## src/rtl/instruction_fetch_unit.sv

```systemverilog
// Instruction fetch stage: req/ack word reads into a prefetch FIFO,
// valid/ready delivery to decode, redirect flushes and refetches.
module instruction_fetch_unit #(
  parameter int unsigned DEPTH    = 4,
  parameter logic [31:0] RESET_PC = 32'h0000_0000
) (
  input  logic        clk,
  input  logic        rst,
  output logic        mem_req,
  output logic [31:0] mem_addr,
  input  logic        mem_ack,
  input  logic [31:0] mem_rdata,
  input  logic        redirect,
  input  logic [31:0] redirect_pc,
  output logic        inst_valid,
  output logic [31:0] inst,
  output logic [31:0] inst_pc,
  input  logic        inst_ready
);

  localparam int unsigned PW = $clog2(DEPTH);
  localparam int unsigned CW = PW + 2;

  typedef enum logic [1:0] {
    IDLE,
    REQ,
    DROP
  } state_e;

  state_e        state_q, state_d;
  logic          mem_req_q, mem_req_d;
  logic [31:0]   mem_addr_q, mem_addr_d;
  logic [31:0]   fetch_pc_q, fetch_pc_d;
  logic [CW-1:0] count_q, count_d;
  logic [PW-1:0] wptr_q, wptr_d;
  logic [PW-1:0] rptr_q, rptr_d;
  logic [31:0]   inst_mem_q [DEPTH];
  logic [31:0]   inst_mem_d [DEPTH];
  logic [31:0]   pc_mem_q   [DEPTH];
  logic [31:0]   pc_mem_d   [DEPTH];

  logic          ack;
  logic          push;
  logic          pop;
  logic [CW-1:0] proj;
  logic [31:0]   target;
  logic [31:0]   next_pc;

  // FIFO bookkeeping; redirect cancels push/pop and empties the buffer
  always_comb begin
    ack    = mem_req_q && mem_ack;
    target = redirect_pc & 32'hFFFF_FFFC;
    push   = (state_q == REQ) && ack && !redirect;
    pop    = (count_q != '0) && inst_ready && !redirect;
    proj   = count_q + CW'(push) - CW'(pop);
    inst_mem_d = inst_mem_q;
    pc_mem_d   = pc_mem_q;
    if (push) begin
      inst_mem_d[wptr_q] = mem_rdata;
      pc_mem_d[wptr_q]   = mem_addr_q;
    end
    if (redirect) begin
      count_d = '0;
      wptr_d  = '0;
      rptr_d  = '0;
    end else begin
      count_d = proj;
      wptr_d  = push ? wptr_q + PW'(1) : wptr_q;
      rptr_d  = pop  ? rptr_q + PW'(1) : rptr_q;
    end
  end

  // Request FSM: one outstanding read, issued only with a free slot
  always_comb begin
    state_d    = state_q;
    mem_addr_d = mem_addr_q;
    fetch_pc_d = fetch_pc_q;
    next_pc    = fetch_pc_q + 32'd4;
    unique case (state_q)
      IDLE: begin
        if (redirect) begin
          state_d    = REQ;
          mem_addr_d = target;
          fetch_pc_d = target;
        end else if (proj < CW'(DEPTH)) begin
          state_d    = REQ;
          mem_addr_d = fetch_pc_q;
        end
      end
      REQ: begin
        if (redirect) begin
          fetch_pc_d = target;
          if (ack) begin
            mem_addr_d = target;
          end else begin
            state_d = DROP;
          end
        end else if (ack) begin
          fetch_pc_d = next_pc;
          if (proj < CW'(DEPTH)) begin
            mem_addr_d = next_pc;
          end else begin
            state_d = IDLE;
          end
        end
      end
      DROP: begin
        if (redirect) begin
          fetch_pc_d = target;
        end
        if (ack) begin
          state_d    = REQ;
          mem_addr_d = redirect ? target : fetch_pc_q;
        end
      end
      default: state_d = IDLE;
    endcase
    mem_req_d = (state_d != IDLE);
  end

  // State registers with synchronous reset
  always_ff @(posedge clk) begin
    if (rst) begin
      state_q    <= IDLE;
      mem_req_q  <= 1'b0;
      mem_addr_q <= RESET_PC;
      fetch_pc_q <= RESET_PC;
      count_q    <= '0;
      wptr_q     <= '0;
      rptr_q     <= '0;
      for (int i = 0; i < DEPTH; i++) begin
        inst_mem_q[i] <= '0;
        pc_mem_q[i]   <= '0;
      end
    end else begin
      state_q    <= state_d;
      mem_req_q  <= mem_req_d;
      mem_addr_q <= mem_addr_d;
      fetch_pc_q <= fetch_pc_d;
      count_q    <= count_d;
      wptr_q     <= wptr_d;
      rptr_q     <= rptr_d;
      inst_mem_q <= inst_mem_d;
      pc_mem_q   <= pc_mem_d;
    end
  end

  assign mem_req    = mem_req_q;
  assign mem_addr   = mem_addr_q;
  assign inst_valid = (count_q != '0);
  assign inst       = inst_mem_q[rptr_q];
  assign inst_pc    = pc_mem_q[rptr_q];

endmodule

```

## config.mk

```make
export PLATFORM = ihp-sg13g2
export DESIGN_NAME = instruction_fetch_unit
export DESIGN_NICKNAME = d
export VERILOG_FILES = /design/src/rtl/instruction_fetch_unit.sv
export SDC_FILE = /design/constraint.sdc
export NUM_CORES = 1
export LEC_CHECK = 0
export ABC_CLOCK_PERIOD_IN_PS = 1700
export BUFFER_PORTS_ARGS = -buffer_cell sg13g2_buf_2
export CORE_ASPECT_RATIO = 0.75
export CORE_MARGIN = 20
export CORE_UTILIZATION = 55
export CTS_CLUSTER_DIAMETER = 50
export DETAILED_ROUTE_END_ITERATION = 8
export PLACE_DENSITY_LB_ADDON = 0.08
export SLEW_MARGIN = 40
export SYNTH_ARGS = -nofsm -noshare
export SYNTH_HDL_FRONTEND = slang
export SYNTH_SLANG_ARGS = --single-unit
```

## constraint.sdc

```tcl
create_clock -name clk -period 1.7 [get_ports clk]
set_input_delay 0 -clock clk [delete_from_list [all_inputs] [get_ports clk]]
set_output_delay 0 -clock clk [all_outputs]
set_load 0.02 [all_outputs]
```

After elaboration in Yosys (flattened, before gate mapping)
Cells that the tools add are included.
{"block": "word_totals", "reg_bits": 331, "input_bits": 69, "out_inout_bits": 98}
{"block": "op_classes", "addsub": 5, "n_lt_le_gt_ge": 4, "n_eq_ne": 7, "n_mux": 30, "bitwise_logic": 2, "n_reduce_logical": 16}
{"operator": "2-to-1 mux 32 bit", "count": 15}
{"operator": "bitwise mux 128 bit", "count": 2}
{"operator": "binary-select mux 32 bit (select 2 bit)", "count": 2}
{"operator": "case mux 32 bit (3 select lines)", "count": 1}
{"operator": "demux 32 bit (select 2 bit)", "count": 1}
{"operator": "case mux 32 bit (2 select lines)", "count": 1}
{"operator": "adder 32 x 3 -> 32 bit, second input constant", "count": 1}
{"operator": "2-to-1 mux 2 bit", "count": 7}
{"operator": "greater-or-equal comparator 3 bit, second input constant", "count": 2}
{"operator": "logical AND 1 bit", "count": 6}
{"operator": "!= test 3 bit, second input constant", "count": 2}
{"operator": "inverter 2 -> 3 bit", "count": 2}
{"operator": "case mux 2 bit (3 select lines)", "count": 1}
{"operator": "AND reduction 5 bit", "count": 1}
{"operator": "adder 2 x 1 -> 2 bit, second input constant", "count": 2}
{"operator": "adder 4 x 1 -> 4 bit", "count": 1}
{"operator": "< comparator 4 x 3 -> 1 bit, second input constant", "count": 1}
{"operator": "!= test 2 bit, second input constant", "count": 2}
{"operator": "nonzero test 2 bit", "count": 2}
{"operator": "nonzero test 4 bit", "count": 1}
{"operator": "OR reduction 2 bit", "count": 2}
{"operator": "subtractor 4 x 1 -> 4 bit", "count": 1}
{"operator": "< comparator 3 x 1 -> 1 bit, second input constant", "count": 1}
{"operator": "!= test 3 x 2 -> 1 bit, second input constant", "count": 1}
{"operator": "other kinds (6)", "count": 6}

Depth between registers and ports, before layout
{"block": "logic_depth", "ltp_word": 11, "depth_mapped": 12, "ltp_nobuf": 6}

Worst setup path after synthesis
Ideal clock, no wire load.
{"block": "synth_timing", "path_kind": "register to register", "startpoint": "reg state_q[0]", "endpoint": "reg mem_addr_q[29], in the netlist mem_addr[29]", "setup_time_ns": 0.117, "arrival_time_ns": 1.319, "slack_ns": 0.264, "path_stages_with_launch": 12, "n_path_buf": 5, "synth_period_minus_slack_ns": 1.436, "cell_sequence": "dfrbpq_1 > buf_16 > nor2b_2 > buf_8 > nand4_1 > buf_4 > or3_1 > and3_2 > buf_8 > buf_16 > nor4_2 > a21o_1"}
{"block": "synth_between", "elab_chain_cells": 8, "elab_cells_between_ends": 15, "cone_classes": "2 x add/sub; 1 x order compare; 6 x eq/ne; 1 x mux; 5 x reduce/logical"}
{"item": "start: declaration", "line": "30", "rtl": "state_e state_q, state_d;"}
{"item": "start signal: assignment", "line": "136", "rtl": "state_q <= state_d;"}
{"item": "equality test 2 x 1 -> 1 bit", "line": "53, 79"}
{"item": "logical AND 1 bit (2 in a row)", "line": "53", "rtl": "push = (state_q == REQ) && ack && !redirect;"}
{"item": "adder 4 x 1 -> 4 bit", "line": "55", "rtl": "proj = count_q + CW'(push) - CW'(pop);"}
{"item": "subtractor 4 x 1 -> 4 bit", "line": "55"}
{"item": "< comparator 4 x 3 -> 1 bit", "line": "85, 100"}
{"item": "!= test 3 bit (no line) or != test 3 x 2 -> 1 bit (tied branches)"}
{"item": "AND reduction 5 bit (no line)"}
{"item": "end signal: assignment", "line": "138", "rtl": "mem_addr_q <= mem_addr_d;"}
{"item": "end: declaration", "line": "32", "rtl": "logic [31:0] mem_addr_q, mem_addr_d;"}
Parallel ways exist; a longest one is shown, timed or not.
A chain may end at the register's enable or synchronous reset.

Final worst setup path
{"block": "layout_timing", "startpoint": "reg state_q[0]", "endpoint": "reg mem_addr_q[22], in the netlist mem_addr[22]"}
Same word-level chain as after synthesis.

==> flow_metrics.py <==
metrics = {
    "outcome": {
        "status": "finished clean",
    },
    "power_and_ir_drop": {
        "intPower_w": 0.0157,
        "p_sw_w": 0.00313,
        "pwr-share-clk_pct": 37.4,
        "p_comb_share_pct": 4.9,
        "p_per_area_mw_per_mm2": 488,
        "p_leak_nw": 1320,
        "pwr-share-seq_pct": 57.6,
        "sw_frac_of_total_pct": 16.6,
        "vdd_drop_max_mv": 22.2,
    },
    "cts": {
        "numCtsBuffers": 55,
        "root_buffer": "buf_8",
        "cts_num_sinks": 331,
        "cts_max_path_buffers": 3,
        "cts_tree": "built",
        "htreeDepth": 3,
        "path_clk_slew_ns": 0.03,
        "clock_latency_ns": 0.33,
    },
    "synthesis": {
        "netlist_area_mm2": 0.0315,
        "synth_seq_cells": 331,
        "synth_top_flop_cell": "dfrbpq_1",
        "synth.distinct_cells": 39,
        "synth_cells": 1853,
        "synth_seq_area_share_pct": 51.5,
        "yosys_warnings": 1,
        "syn_area_per_cell_um2": 17.0,
    },
    "detailed_routing": {
        "drt_first_iter_violations": 706,
        "wl_mm": 67.0,
        "first_pass_iters": 4,
        "drtAntennaViolNets": 0,
        "via_per_inst": 5.70,
        "num_vias": 14329,
        "drc": 0,
        "wl_per_cell_um": 26.6,
    },
    "run": {
        "drv_cap": 0,
    },
    "floorplan": {
        "fp.dieH_um": 247,
        "nWellTaps": 0,
        "pin_count": 167,
        "die_area_mm2": 0.0782,
        "core_area_mm2": 0.0563,
        "num_rows": 54,
        "initial_core_util_pct": 55.9,
        "die_w_um": 316,
    },
    "timing": {
        "drv_fanout": 0,
        "post-route-period-util_pct": 93.1,
        "slew_headroom_pct": 84.8,
        "period_minus_slack_ns": 1.58,
        "hold_violations": 0,
        "rsz0062_at_grt": "no",
        "tightest_slew_ns": 0.381,
        "final.setup_skew_ns": 0.0120,
        "finalSetupTns_ns": 0,
        "slew_violations": 0,
        "setup_viol": 0,
        "whs_ns": 0.0280,
        "fmax_mhz": 632,
    },
    "worst_setup_path": {
        "crit_arrival_ns": 1.77,
        "reg2reg_from": "state_q[0]",
        "critPathTopFamily": "simple AND/OR/NAND/NOR gates",
        "crit_path_start_kind": "flop",
        "crit_path_start": "state_q[0]",
        "crit_required_ns": 1.89,
        "timing.critical_path.buf_inv": 2,
        "crit_chain": "nor2b_2, nand4_1, or3_1, nand3_1, buf_2, buf_2, nand4_1, o21ai_1",
        "end_kind": "flop",
        "worstPathMaxFanout": 8,
        "slowest_stage": "dfrbpq_1",
        "worstSetupPathType": "reg2reg",
        "cpPeakStageDelay_ns": 0.23,
    },
    "global_routing": {
        "antenna_found_initial": 0,
        "grt_max_degree": 9,
        "grt_usage_pct": 11.2,
        "gr-total-overflow": 0,
        "grt_pass1_vias": 14912,
        "grt_first_pass_wirelength_mm": 105,
    },
    "final_layout": {
        "final_nets": 2565,
        "area_growth_pct": 22.8,
        "drive_gt1_share_pct": 11.9,
        "antenna_cells": 0,
    },
    "hold_path": {
        "hold_path.class": "in2reg",
        "hold_start": "redirect_pc[8]",
    },
    "placed_design": {
        "port_buffers": 164,
        "detailed_place_hpwl_mm": 51.6,
        "place_congestion": 0.491,
    },
}
==> path summary, 6_finish.rpt <==
check / endpoint / slack, ns / cells after the start
max: mem_addr[22] / 0.12 / 8
min: fetch_pc_q[8] / 0.03 / 5
max reg2reg: mem_addr[22] / 0.12 / 8
min reg2reg: fetch_pc_q[1] / 0.27 / 1
==> cell type report <==
type                    instances  area [um^2]
clock buffers                  59         2460
clock inverters                18          118
fillers                      2681        17700
inverters                      24          132
multi-input cells            1276        12800
flip-flops and latches        331        16200
tie cells                     331         2400
repair buffers                477         4530
==> cells by family after synthesis <==
logic type	share of synthesized area, %
buffers and inverters	7.83
other	0.0230
flip-flops	51.5
multiplexers	8.26
AND/OR/NAND/NOR	19.6
XOR/XNOR	1.29
AO/OA/AOI/OAI	11.5
==> cells in the final DEF, fill, tap and decap left out, types with 15 or more instances in the layout <==
cell	instances
nand2_1	583
a21oi_1	311
buf_16	49
buf_1	197
xnor2_1	19
mux4_1	64
o21ai_1	77
inv_1	36
nand3_1	48
nand4_1	19
nor2b_1	15
nor2_1	34
dfrbpq_1	331
buf_2	205
dlygate4sd3_1	62
tiehi	331
==> power by group through the flow <==
| stage | logic [W] | clock network, W | registers [W] |
|---|---|---|---|
| 3_3_place_gp | 0.000812 | 0 | 0.0110 |
| 3_5_place_dp | 0.000821 | 0 | 0.0110 |
| 6_report | 0.000933 | 0.00707 | 0.0109 |
| 4_1_cts | 0.000912 | 0.00712 | 0.0109 |
| 5_1_grt | 0.00103 | 0.00740 | 0.0109 |
| 2_1_floorplan | 0.000597 | 0 | 0.0109 |
==> flip-flops by register name, indices dropped and copies added (netlist names) <==
name,flops
inst_mem_q,128
pc_mem_q,128
fetch_pc_q,32
mem_addr,32
count_q,4
rptr_q,2
state_q,2
wptr_q,2
mem_req,1
==> synthesized netlist by cell type, types with 4 or more instances <==
cell	number	area share, %
nand2_1	583	13
dfrbpq_1	331	51
a21oi_1	311	9.0
buf_1	116	2.7
o21ai_1	77	2.2
mux4_1	64	7.7
nand3_1	48	1.4
buf_2	44	1.3
buf_4	43	2.0
nor2_1	34	0.78
inv_1	23	0.40
nand4_1	19	0.66
xnor2_1	19	0.88
buf_8	16	1.2
nor2b_1	15	0.43
nor3_1	13	0.37
and2_1	11	0.32
or2_1	11	0.32
mux2_1	9	0.52
xor2_1	9	0.41
a22oi_1	7	0.24
nand2b_1	7	0.20
nor4_2	6	0.41
and4_1	5	0.23
or4_1	5	0.23
nor3_2	4	0.21
nor4_1	4	0.14
or3_1	4	0.16
==> worst min-delay path, delay by kind of cell <==
| kind | cells | cell delay, ns |
|---|---|---|
| buffers and inverters | 1 | 0.06 |
| and+or+nand+nor | 2 | 0.09 |
| AOI/OAI and AO/OA | 2 | 0.16 |
==> per-layer routing <==
metal   track usage (%)  vias up  wire length, um
Metal5                0        -               43
Metal4            0.141        6             1680
Metal3             18.8      303            30900
Metal2             26.5     6506            34400
Metal1                -     7514                -
==> through the flow <==
stage / setup slack (ns) / cell area, um^2 / util, % / total power, W / std cells
floorplan: 0.264 / 33900 / - / 0.0115 / 2183
global placement: 0.142 / 35100 / 62.2 / 0.0118 / 2376
detailed placement: 0.0879 / 35100 / 62.2 / 0.0118 / 2376
CTS: 0.0681 / 38600 / 68.6 / 0.0189 / 2515
global route: 0.00767 / 38700 / 68.6 / 0.0193 / 2516
finish: 0.118 / 38700 / 68.6 / 0.0189 / 2516
==> timing repair <==
action,4_1_cts,5_1_grt
hold buffers,62,0
setup endpoints to repair,0,24
hold endpoints to repair,185,0
setup buffers,0,1
resized for setup,0,3
No activity file was read; power rests on OpenSTA's default activity.
